File: config.mk
export PLATFORM = ihp-sg13g2
export DESIGN_NAME = safe_mode_sequencer
export DESIGN_NICKNAME = d
export VERILOG_FILES = /design/src/rtl/safe_mode_sequencer_pkg.sv /design/src/rtl/safe_mode_sequencer_sat_counter.sv /design/src/rtl/safe_mode_sequencer.sv
export SDC_FILE = /design/constraint.sdc
export NUM_CORES = 1
export LEC_CHECK = 0
export BUFFER_PORTS_ARGS = -buffer_cell sg13g2_buf_2
export CAP_MARGIN = 20
export CORE_MARGIN = 22
export CORE_UTILIZATION = 25
export CTS_CLUSTER_SIZE = 4
export DETAILED_ROUTE_END_ITERATION = 16
export GPL_TIMING_DRIVEN = 1
export HOLD_SLACK_MARGIN = 0.12
export MAX_ROUTING_LAYER = Metal4
export PLACE_DENSITY = 0.41
export SYNTH_ARGS = -nofsm -noshare
export SYNTH_HDL_FRONTEND = slang
export SYNTH_SLANG_ARGS = --single-unit
export TNS_END_PERCENT = 100
File: constraint.sdc
create_clock -name clk -period 1.4 [get_ports clk]
set_input_delay 0.42 -clock clk [delete_from_list [all_inputs] [get_ports clk]]
set_output_delay 0.42 -clock clk [all_outputs]
set_load 0.03 [all_outputs]
File: src/rtl/safe_mode_sequencer_pkg.sv
// Shared definitions for the safe-mode sequencer: FSM state encodings and
// write-enable channel indices.
package safe_mode_sequencer_pkg;

  typedef enum logic [1:0] {
    ST_NORMAL  = 2'd0,
    ST_SAFE    = 2'd1,
    ST_HOLD    = 2'd2,
    ST_RECOVER = 2'd3
  } state_t;

  localparam int CH_PC  = 0;
  localparam int CH_REG = 1;
  localparam int CH_MEM = 2;

endpackage

File: src/rtl/safe_mode_sequencer_sat_counter.sv
// Saturating up-counter with synchronous clear; a clear coinciding with an
// increment leaves the count at 1.
module sat_counter #(
  parameter int W = 8
) (
  input  logic         clk,
  input  logic         rst,
  input  logic         clr,
  input  logic         inc,
  output logic [W-1:0] count
);

  logic [W-1:0] r_count;

  always_ff @(posedge clk) begin
    if (rst) begin
      r_count <= '0;
    end else if (clr) begin
      r_count <= inc ? W'(1) : '0;
    end else if (inc && (r_count != '1)) begin
      r_count <= r_count + W'(1);
    end
  end

  assign count = r_count;

endmodule

File: src/rtl/safe_mode_sequencer.sv
// Safe-mode sequencer: selects normal/safe write-enables and walks the
// SAFE -> HOLD -> RECOVER -> NORMAL recovery handshake after a fault.
//
//   state      | meaning
//   -----------+----------------------------------------------------------
//   ST_NORMAL  | normal write-enables pass through
//   ST_SAFE    | fault present, safe write-enables selected
//   ST_HOLD    | fault gone, counting down the minimum fault-free hold
//   ST_RECOVER | recover_req high, waiting for recover_ack
module safe_mode_sequencer
  import safe_mode_sequencer_pkg::*;
#(
  parameter int NUM_CH      = 3,
  parameter int HOLD_CYCLES = 16,
  parameter int HOLD_W      = 5,
  parameter int FCNT_W      = 8
) (
  input  logic              clk,
  input  logic              rst,
  input  logic              fault_in,
  input  logic              fault_clear,
  input  logic [NUM_CH-1:0] normal_we,
  input  logic [NUM_CH-1:0] safe_we,
  input  logic              recover_ack,
  output logic [NUM_CH-1:0] we_out,
  output logic              safe_mode,
  output logic              recover_req,
  output logic [1:0]        state_o,
  output logic [FCNT_W-1:0] fault_count
);

  if (HOLD_CYCLES < 1 || (2**HOLD_W) <= HOLD_CYCLES) begin : g_param_chk
    $error("safe_mode_sequencer: need HOLD_CYCLES>=1 and 2**HOLD_W>HOLD_CYCLES");
  end

  localparam logic [HOLD_W-1:0] HOLD_LOAD = HOLD_W'(HOLD_CYCLES - 1);

  state_t            r_state, w_state_nxt;
  logic [HOLD_W-1:0] r_hold, w_hold_nxt;
  logic              r_safe_mode, r_recover_req;
  logic              w_enter_safe;

  always_ff @(posedge clk) begin
    if (rst) begin
      r_state       <= ST_NORMAL;
      r_hold        <= '0;
      r_safe_mode   <= 1'b0;
      r_recover_req <= 1'b0;
    end else begin
      r_state       <= w_state_nxt;
      r_hold        <= w_hold_nxt;
      r_safe_mode   <= (w_state_nxt != ST_NORMAL);
      r_recover_req <= (w_state_nxt == ST_RECOVER);
    end
  end

  always_comb begin
    w_state_nxt = r_state;
    w_hold_nxt  = r_hold;
    case (r_state)
      ST_NORMAL: begin
        if (fault_in) w_state_nxt = ST_SAFE;
      end
      ST_SAFE: begin
        if (!fault_in) begin
          w_state_nxt = ST_HOLD;
          w_hold_nxt  = HOLD_LOAD;
        end
      end
      ST_HOLD: begin
        if (fault_in)            w_state_nxt = ST_SAFE;
        else if (r_hold == '0)   w_state_nxt = ST_RECOVER;
        else                     w_hold_nxt  = r_hold - HOLD_W'(1);
      end
      ST_RECOVER: begin
        // A fault wins over a simultaneous ack.
        if (fault_in)         w_state_nxt = ST_SAFE;
        else if (recover_ack) w_state_nxt = ST_NORMAL;
      end
      default: w_state_nxt = ST_NORMAL;
    endcase
  end

  assign w_enter_safe = (w_state_nxt == ST_SAFE) && (r_state != ST_SAFE);

  sat_counter #(.W(FCNT_W)) u_fault_cnt (
    .clk   (clk),
    .rst   (rst),
    .clr   (fault_clear),
    .inc   (w_enter_safe),
    .count (fault_count)
  );

  // fault_in masks normal writes in the same cycle, ahead of the registered flag.
  assign we_out      = (r_safe_mode | fault_in) ? safe_we : normal_we;
  assign safe_mode   = r_safe_mode;
  assign recover_req = r_recover_req;
  assign state_o     = r_state;

endmodule

== Yosys cells after proc, flatten, opt, wreduce, memory -nomap -nowiden ==
Cells that the tools add are included.

* Bits in registers: 17
* Input port bits: 11
* Output and inout bits: 15
* Word-level logic and storage cells: 41

* Add/subtract/negate cells: 2
* Equality and inequality tests: 10
* Muxes and demuxes: 15
* Bitwise logic cells: 1
* Reduce and logical (&&, ||, !) cells: 8

{| class="wikitable"
|+ Operators with widths
! operator !! number
|-
| two-way mux 8 bit || 2
|-
| two-way mux 5 bit || 3
|-
| two-way mux 2 bit || 6
|-
| one-hot mux 5 bit (2 select lines) || 1
|-
| adder 8 x 1 -> 8 bit, second input constant || 1
|-
| != test 8 bit, second input constant || 1
|-
| one-hot mux 2 bit (4 select lines) || 1
|-
| equality test 2 bit, second input constant || 3
|-
| != test 2 bit, second input constant || 3
|-
| nonzero test 2 bit || 3
|-
| logical NOT 5 bit || 1
|-
| subtractor 5 x 1 -> 5 bit, second input constant || 1
|-
| equality test 2 x 1 -> 1 bit, second input constant || 2
|-
| AND reduction 4 bit || 1
|-
| two-way mux 3 bit || 1
|-
| logical AND 1 bit || 2
|-
| logical NOT 2 bit || 1
|-
| != test 2 x 1 -> 1 bit, second input constant || 1
|-
| two-way mux 1 bit || 1
|-
| OR 1 bit || 1
|}

== Logic depth before layout (Yosys ltp) ==
Gate-level depths: netlist of the first run.

* Word-level depth: 9
* Gate-level depth with buffers: 5
* Gate-level depth less buffers: 4

== Hierarchy ==
From an unflattened synthesis of the first run, not the netlist that was laid out.

* Cell total of the unflattened synthesis: 106
* Area total of the unflattened synthesis: 1727.3 um^2

{| class="wikitable"
|+ By module, submodules not included
! module !! instances !! cells each !! area each (um^2) !! sequential area each (um^2)
|-
| safe_mode_sequencer || 1 || 57 || 930.8 || 440.9
|-
| sat_counter || 1 || 49 || 796.5 || 391.9
|}

== Least setup slack after synthesis of the first run ==
No wires, ideal clock.

* Path kind: input -> output
* From: in fault_in
* To: out we_out[0]
* Data arrival time: 926 ps
* Required time: 980 ps
* Setup slack: 54 ps
* Cell stages on the path: 3
* Path buffers: 1
* Cells stage by stage: buf_2 > nor2_1 > mux2_1

* Word-level cells in the longest chain between the ends: 2

{| class="wikitable"
|+ RTL lines
! element !! line !! source
|-
| from (decl) || safe_mode_sequencer.sv:20 || <nowiki>input logic fault_in,</nowiki>
|-
| OR 1 bit || safe_mode_sequencer.sv:95 || <nowiki>assign we_out = (r_safe_mode | fault_in) ? safe_we : normal_we;</nowiki>
|-
| two-way mux 3 bit || safe_mode_sequencer.sv:95 ||
|-
| to (decl) || safe_mode_sequencer.sv:25 || <nowiki>output logic [NUM_CH-1:0] we_out,</nowiki>
|}

Every way passes these cells.

== Final worst setup path of the first run ==
* From: in fault_in
* To: out we_out[2]

The elaborated chain is that of the path after synthesis.

==> results of run 1 <==
## where the power goes
part	switching, mW	internal, mW
clock network	0.118	0.137
logic	0.0627	0.0478
registers	0.0135	0.676
total	0.194	0.861
## path summary, 6_finish.rpt
path              depth (start not counted)  slack [ns]                    to                  from
hold / removal                            2        0.31  u_fault_cnt.count[5]  u_fault_cnt.count[5]
setup reg to reg                          4        0.44  u_fault_cnt.count[4]  u_fault_cnt.count[1]
hold reg to reg                           2        0.31  u_fault_cnt.count[5]  u_fault_cnt.count[5]
setup / recovery                          4        0.09             we_out[2]              fault_in
## per-stage QoR
step	hold slack (ns)	utilization [%]	setup WS (ns)	std cells
after global placement	0.3009	29.93	0.03398	149
final	0.3142	31.25	0.08889	157
after CTS	0.3187	31.20	0.01170	157
after global routing	0.3383	31.25	0.04976	157
after detailed placement	0.3055	29.93	0.01188	149
after floorplan	0.2863	-	0.05362	124
## cell usage after synthesis (3+ instances only)
| library cell | n | area share, % |
|---|---|---|
| nor2_1 | 10 | 4.0 |
| dfrbpq_1 | 17 | 46 |
| a22oi_1 | 3 | 1.8 |
| nor4_2 | 4 | 4.8 |
| mux2_1 | 4 | 4.0 |
| inv_1 | 8 | 2.4 |
| nand2_1 | 6 | 2.4 |
| and2_1 | 3 | 1.5 |
| a221oi_1 | 4 | 3.2 |
| o21ai_1 | 4 | 2.0 |
| nor3_1 | 8 | 4.0 |
| a21oi_1 | 11 | 5.6 |
## placed cells by master, fill, tap and decap left out
cell type | netlist | layout
nor2b_2 | 1 | 1
a221oi_1 | 4 | 4
a21oi_1 | 11 | 11
mux2_1 | 4 | 4
nand2_1 | 6 | 6
nand2b_2 | 1 | 1
and3_1 | 2 | 2
or4_1 | 1 | 1
tiehi | 1 | 17
nor2b_1 | 2 | 2
xnor2_1 | 1 | 1
and4_1 | 2 | 2
inv_1 | 8 | 11
a21o_1 | 2 | 2
a22oi_1 | 3 | 3
nand2b_1 | 2 | 2
buf_1 | 2 | 3
buf_2 | 1 | 26
or2_1 | 2 | 2
nor2_2 | 0 | 1
and2_1 | 3 | 3
o21ai_1 | 4 | 4
nor4_2 | 4 | 4
nor4_1 | 2 | 2
buf_4 | 0 | 5
nor3_1 | 8 | 8
dfrbpq_1 | 17 | 17
nand3_1 | 1 | 1
nor2_1 | 10 | 9
or2_2 | 2 | 2
## cells by family (layout without fill, tap and decap cells)
kind of cell,after synthesis,in the layout,share of synthesized area [%]
multiplexers,4,4,4.037
AO/OA/AOI/OAI,24,24,14.02
AND/OR/NAND/NOR,49,49,28.16
flip-flops,17,17,46.32
buffers and inverters,12,45,6.257
other,1,17,0.4037
XOR/XNOR,1,1,0.8073
## cell type report
cell class | instances | area [sq um] | area share (%)
clock inverter | 3 | 16.33 | 0.7438
multi-input combinational | 78 | 849.1 | 38.68
sequential | 17 | 832.8 | 37.93
clock buffer | 5 | 72.58 | 3.306
tie | 17 | 123.4 | 5.620
timing repair buffer | 29 | 257.6 | 11.74
inverter | 8 | 43.55 | 1.983
## timing repair
action                     in CTS  in global routing
gates resized for setup         0                  1
setup endpoints to repair       0                  3
hold buffers                    0                  0
## routing by layer
| metal | vias up | share of wire (%) |
|---|---|---|
| Metal1 | 477 | - |
| Metal5 | - | 0 |
| Metal3 | 4 | 52 |
| Metal4 | 0 | 0.17 |
| Metal2 | 376 | 48 |
## critical path: stages
cell and delay (ns):
buf_2 0.08, nor2_2 0.10, mux2_1 0.18, buf_2 0.11
## flip-flops by register name (all words and copies together) (netlist names)
signal / count
u_fault_cnt.count: 8
r_hold: 5
state_o: 2
recover_req: 1
safe_mode: 1
==> results.yml, run 1 <==
grt:
  grt_most_used_layer: "Metal2"
  metal4_usage_pct: 0
  first_global_vias: 975
  metal2_usage_pct: 7.420
  grt_overflow: 0
  grt_util_metal3_pct: 6.066
  grt_max_degree: 9
  antenna_found_initial: 0
  grt_pass1_wl_um: 5810
  gr-usage-all-layers_pct: 4.651
route:
  viasPerCell: 5.459
  postRouteAntennaNets: 0
  route.metal3.wl_um: 1880
  num_vias: 857
  drc: 0
  drt_iter0_markers: 47
  wl_um: 3618
  dr_wl_metal4_um: 6
  wl_metal2_um: 1732
  wire_per_inst_um: 23.04
  dr.pass1.iters: 4
placement:
  place_area_sq_um: 2103
  hpwl_um: 2939
  portBuffers: 25
  gp_congestion: 0.6634
sta:
  fmaxAchievable_mhz: 762.7
  rsz0062_at_grt: "no"
  maxSlewViolCount: 0
  fanout_violations: 0
  finalSetupViolations: 0
  slew_headroom_pct: 90.75
  hold_viol: 0
  skew_ns: 0.002544
  period_share_pct: 93.65
  tightest_slew_ns: 0.2319
  fin_crit_ns: 1.311
  fin_tns_setup_ns: 0
setup_path:
  cp-end-kind: "output pin"
  critPathRequiredTime_ns: 0.98
  worstSetupPathType: "input port to output pin"
  cp_data_arrival_time_ns: 0.89
  critPathMaxFanout: 3
  startpoint_type: "input port"
synth:
  yosysWarnings: 1
  synthFlopType: "dfrbpq_1"
  netlist_instances: 108
  synth.distinct_cells: 29
  synth_area_per_cell_sq_um: 16.65
  synth-seq-area-share_pct: 46.32
  synth_seq_cells: 17
  syn_area_sq_um: 1798
pwr:
  leakage_nw: 305.6
  power_mw: 1.055
  max-vdd-ir-drop_mv: 2.007
  power.density_nw_per_um2: 480.7
floorplanning:
  boundaryPins: 26
  row_count: 22
  die-area_sq_um: 16590
  fp.dieH_um: 128.8
  start_util_pct: 25.59
  fp.dieW_um: 128.8
  core_area_sq_um: 7025
  tap-cell-count: 0
finish:
  final_area_sq_um: 2195
  syn_to_final_growth_pct: 22.10
  drive_above_1_share_pct: 25.48
  nNetsFinal: 167
  nFillCells: 491
  insertedDiodeCount: 0
clock_network:
  clk_pin_slew_ns: 0.04
  cts_buffers: 5
  clock-sinks: 17
  root_buffer: "buf_4"
  postCtsSetupBuffers: 0
  cts_tree: "built"
  cts_max_level: 2
  clock_latency_ns: 0.19
  clockBufferDepth: 2
run:
  drv_cap: 0
outcome:
  status: "finished, final reports clean"
worst_hold_path:
  min_path_type: "register to register"
Note: power is estimated with default switching activity, not from simulation.
==> run 2, diff against run 1 <==
--- a/config.mk
+++ b/config.mk
@@ -8,13 +8,14 @@
 export BUFFER_PORTS_ARGS = -buffer_cell sg13g2_buf_2
 export CAP_MARGIN = 20
 export CORE_MARGIN = 22
-export CORE_UTILIZATION = 25
+export CORE_UTILIZATION = 35
 export CTS_CLUSTER_SIZE = 4
 export DETAILED_ROUTE_END_ITERATION = 16
 export GPL_TIMING_DRIVEN = 1
 export HOLD_SLACK_MARGIN = 0.12
 export MAX_ROUTING_LAYER = Metal4
-export PLACE_DENSITY = 0.41
+export PLACE_DENSITY = 0.54
+export SKIP_CTS_REPAIR_TIMING = 1
 export SYNTH_ARGS = -nofsm -noshare
 export SYNTH_HDL_FRONTEND = slang
 export SYNTH_SLANG_ARGS = --single-unit
==> results.yml, run 2 (synthesized netlist as in run 1, its figures left out) <==
finish:
  final_cell_mix: "buf_2, dfrbpq_1, tiehi"
  seq_area_sq_um: 832.8
  largest_reg_flops: 8
  final_common_cell: "buf_2"
  utilization_pct: 45.12
  final_area_sq_um: 2195
  insertedDiodeCount: 0
  drive_above_1_share_pct: 25.48
  final_cells: 157
  nNetsFinal: 167
  multiInputGateArea_sq_um: 849.1
  nFillCells: 316
  syn_to_final_growth_pct: 22.10
run:
  drv_cap: 0
pwr:
  p_switching_mw: 0.1954
  comb_power_share_pct: 10.5
  switching_share_pct: 18.49
  clockPowerShare_pct: 24.3
  p_int_mw: 0.8611
  power.density_nw_per_um2: 481.3
  seq_power_share_pct: 65.2
  leakage_nw: 172.3
  max-vdd-ir-drop_mv: 4.363
sta:
  final.setup.worst_slack_ns: 0.08026
  fin_tns_setup_ns: 0
  skew_ns: 0.002027
  hold_viol: 0
  finalSetupViolations: 0
  fanout_violations: 0
  period_share_pct: 94.27
  fmaxAchievable_mhz: 757.7
  maxSlewViolCount: 0
  slew_headroom_pct: 90.44
  fin_crit_ns: 1.320
  rsz0062_at_grt: "no"
  tightest_slew_ns: 0.2398
clock_network:
  cts_buffers: 5
  clockBufferDepth: 2
  clk_pin_slew_ns: 0.04
  cts_max_level: 2
  clock_latency_ns: 0.19
  cts_tree: "built"
  root_buffer: "buf_4"
  clock-sinks: 17
worst_hold_path:
  min_from: "u_fault_cnt.count[5]"
  hold_end: "u_fault_cnt.count[5]"
  worstHoldPathCells: 2
  min_path_type: "register to register"
grt:
  metal4_usage_pct: 0
  grt_pass1_wl_um: 5666
  grt_most_used_layer: "Metal2"
  grt_util_metal3_pct: 6.061
  antenna_found_initial: 0
  metal2_usage_pct: 10.01
  first_global_vias: 902
  gr-usage-all-layers_pct: 5.430
  grt_overflow: 0
  grt_max_degree: 9
setup_path:
  worst_path_max_delay_cell: "mux2_1"
  critPathMaxFanout: 4
  worst-path-buf-inv: 2
  reg2reg_depth: 5
  cp_cell_sequence: "buf_2 -> nor2_2 -> mux2_1 -> buf_2"
  critPathRequiredTime_ns: 0.98
  startpoint_type: "input port"
  cp_data_arrival_time_ns: 0.90
  reg2reg_slack_ns: 0.39
  timing.rr.start: "state_o[0]"
  slowest_delay_ns: 0.19
  cp-end-kind: "output pin"
  crit_family: "buffers and inverters"
  r2r-end: "u_fault_cnt.count[6]"
  worstSetupPathType: "input port to output pin"
  cpMostUsedCell: "buf_2"
floorplanning:
  start_util_pct: 36.95
  fp.dieW_um: 115.7
  core_area_sq_um: 4866
  die-area_sq_um: 13380
  fp.dieH_um: 115.7
  tap-cell-count: 0
  boundaryPins: 26
  row_count: 18
placement:
  pre_cts_slack_ns: -0.002145
  dp.cells: 149
  place_area_sq_um: 2103
  gp_congestion: 0.6969
  portBuffers: 25
  hpwl_um: 2797
outcome:
  status: "finished, final reports clean"
route:
  dr.pass1.iters: 4
  drt_iter0_markers: 37
  postRouteAntennaNets: 0
  viasPerCell: 5.376
  num_vias: 844
  drc: 0
  wire_per_inst_um: 22.11
  wl_um: 3471
## run 2: cell counts in the layout (fill, tap and decap cells not counted)
No cell type changed its count.
## run 2: metrics by stage
step / hold WS (ns) / total power [mW]
floorplan: 0.2863 / 0.7762
global placement: 0.2991 / 0.8045
detailed placement: 0.3016 / 0.8072
CTS: 0.3122 / 1.069
global route: 0.3357 / 1.105
finish: 0.3136 / 1.057
## run 2: how the worst max path moves through the flow
stage | slack, ns | from | endpoint | depth (start not counted)
finish | 0.08 | fault_in | we_out[0] | 4
global route | 0.03 | fault_in | we_out[0] | 4
CTS | -0.002 | fault_in | we_out[0] | 4
detailed placement | -0.002 | fault_in | we_out[0] | 4
global placement | 0.05 | fault_in | we_out[2] | 4
floorplan | 0.05 | fault_in | we_out[0] | 3
## run 2: worst reg2reg max path: stages (launching register included)
cell	delay, ns
dfrbpq_1	0.22
buf_2	0.13
nor2b_2	0.13
nor4_2	0.21
and3_1	0.16
nor3_1	0.04
## run 2: power by group through the flow
stage	clock, mW	combinational (mW)	sequential, mW
6_report	0.257	0.111	0.689
3_3_place_gp	0	0.109	0.696
3_5_place_dp	0	0.111	0.696
2_1_floorplan	0	0.0751	0.701
4_1_cts	0.269	0.111	0.689
5_1_grt	0.291	0.124	0.690
## run 2: area by class of cell
cell class	count	share of cell area, %
clock buffer	5	3.306
multi-input combinational	78	38.68
inverter	8	1.983
tie	17	5.620
clock inverter	3	0.7438
sequential	17	37.93
timing repair buffer	29	11.74
## run 2: metal layers
layer | part of all wire (%) | vias to the layer above | wire (um)
Metal4 | 0 | 0 | 0
Metal2 | 55 | 365 | 1921
Metal3 | 45 | 0 | 1550
Metal1 | - | 479 | -
Metal5 | 0 | - | 0
==> run 3, diff against run 2 <==
--- a/config.mk
+++ b/config.mk
@@ -9,6 +9,7 @@
 export CAP_MARGIN = 20
 export CORE_MARGIN = 22
 export CORE_UTILIZATION = 35
+export CTS_BUF_LIST = sg13g2_buf_2
 export CTS_CLUSTER_SIZE = 4
 export DETAILED_ROUTE_END_ITERATION = 16
 export GPL_TIMING_DRIVEN = 1
==> results.yml, run 3 (synthesized netlist as in run 1, its figures left out) <==
sta:
  finalSetupViolations: 0
  holdWs_ns: 0.3144
  maxSlewViolCount: 0
  fin_crit_ns: 1.325
  slew_headroom_pct: 90.55
  period_share_pct: 94.66
  hold_viol: 0
  fanout_violations: 0
  rsz0062_at_grt: "no"
  final.setup.worst_slack_ns: 0.07472
  fmaxAchievable_mhz: 754.6
  skew_ns: 0.002972
  tightest_slew_ns: 0.2369
floorplanning:
  boundaryPins: 26
  core_area_sq_um: 4866
  die-area_sq_um: 13380
  fp.dieH_um: 115.7
  row_count: 18
  fp.dieW_um: 115.7
  tap-cell-count: 0
  start_util_pct: 36.95
route:
  drc: 0
  dr.pass1.iters: 4
  num_vias: 855
  drt_iter0_markers: 36
  viasPerCell: 5.446
  wl_metal2_um: 1955
  postRouteAntennaNets: 0
  wire_per_inst_um: 22.64
  wl_um: 3555
  dr_wl_metal4_um: 6
  route.metal3.wl_um: 1593
clock_network:
  clock-sinks: 17
  clockBufferDepth: 2
  cts_tree: "built"
  clock_latency_ns: 0.19
  cts_buffers: 5
  cts_max_level: 2
  clk_pin_slew_ns: 0.06
  root_buffer: "buf_2"
setup_path:
  critPathMaxFanout: 4
  cp_data_arrival_time_ns: 0.91
  startpoint_type: "input port"
  worstSetupPathType: "input port to output pin"
  critPathRequiredTime_ns: 0.98
  critPathLaunch: "fault_in"
  timing.rr.start: "state_o[0]"
  cp-end-kind: "output pin"
run:
  drv_cap: 0
grt:
  antenna_found_initial: 0
  grt_overflow: 0
  gr-usage-all-layers_pct: 5.535
  grt_max_degree: 9
  first_global_vias: 901
  grt_pass1_wl_um: 5738
placement:
  pre_cts_slack_ns: -0.002145
  dp.cells: 149
  hpwl_um: 2797
  portBuffers: 25
  gp_congestion: 0.6969
finish:
  drive_above_1_share_pct: 25.48
  final_cell_mix: "buf_2, dfrbpq_1, tiehi"
  final_cells: 157
  largest_reg_flops: 8
  syn_to_final_growth_pct: 20.59
  nNetsFinal: 167
  insertedDiodeCount: 0
  nFillCells: 316
  final_common_cell: "buf_2"
pwr:
  power.density_nw_per_um2: 456.7
  leakage_nw: 173.5
  power_mw: 0.9902
  max-vdd-ir-drop_mv: 3.744
outcome:
  status: "finished, final reports clean"
worst_hold_path:
  min_from: "u_fault_cnt.count[5]"
  min_path_type: "register to register"
==> run 3: cell types whose count changed in the layout (fill, tap and decap cells not counted) <==
cell,delta
buf_2,+5
buf_4,-5
==> run 3: per-stage QoR <==
stage	area (sq um)	util, %	TNS, ns
2_1_floorplan	1914	-	0
3_3_place_gp	2103	43.21	0
3_5_place_dp	2103	43.21	-0.002145
4_1_cts	2165	44.48	-0.002477
5_1_grt	2168	44.56	0
6_report	2168	44.56	0
==> run 3: worst paths after layout <==
check,slack [ns],to,cells past startpoint
worst max register to register,0.38,u_fault_cnt.count[6],5
worst min register to register,0.31,u_fault_cnt.count[5],2
worst max-delay path,0.07,we_out[0],4
worst min-delay path,0.31,u_fault_cnt.count[5],2
==> run 3: routing by layer <==
metal | up-vias | share of wire, % | track usage [%]
Metal5 | - | 0 | -
Metal4 | 0 | 0.17 | 0
Metal3 | 2 | 45 | 6.374
Metal2 | 378 | 55 | 9.944
Metal1 | 475 | - | -
==> run 3: cell type report <==
class / instances / area, sq um / area share [%]
flip-flops and latches: 17 / 832.8 / 38.41
clock buffers: 5 / 45.36 / 2.092
multi-input cells: 78 / 849.1 / 39.16
repair buffers: 29 / 257.6 / 11.88
clock inverters: 3 / 16.33 / 0.7531
inverters: 8 / 43.55 / 2.008
tie cells: 17 / 123.4 / 5.690
==> run 3: report_power, final <==
group,internal [mW],switching (mW),total (mW)
Clock,0.0774,0.115,0.193
Combinational,0.0479,0.0638,0.112
Sequential,0.672,0.0136,0.686
Total,0.798,0.192,0.990
==> run 3: critical path, cell delays in order <==
cell and delay [ns]:
buf_2 0.08, nor2_2 0.10, mux2_1 0.19, buf_2 0.12
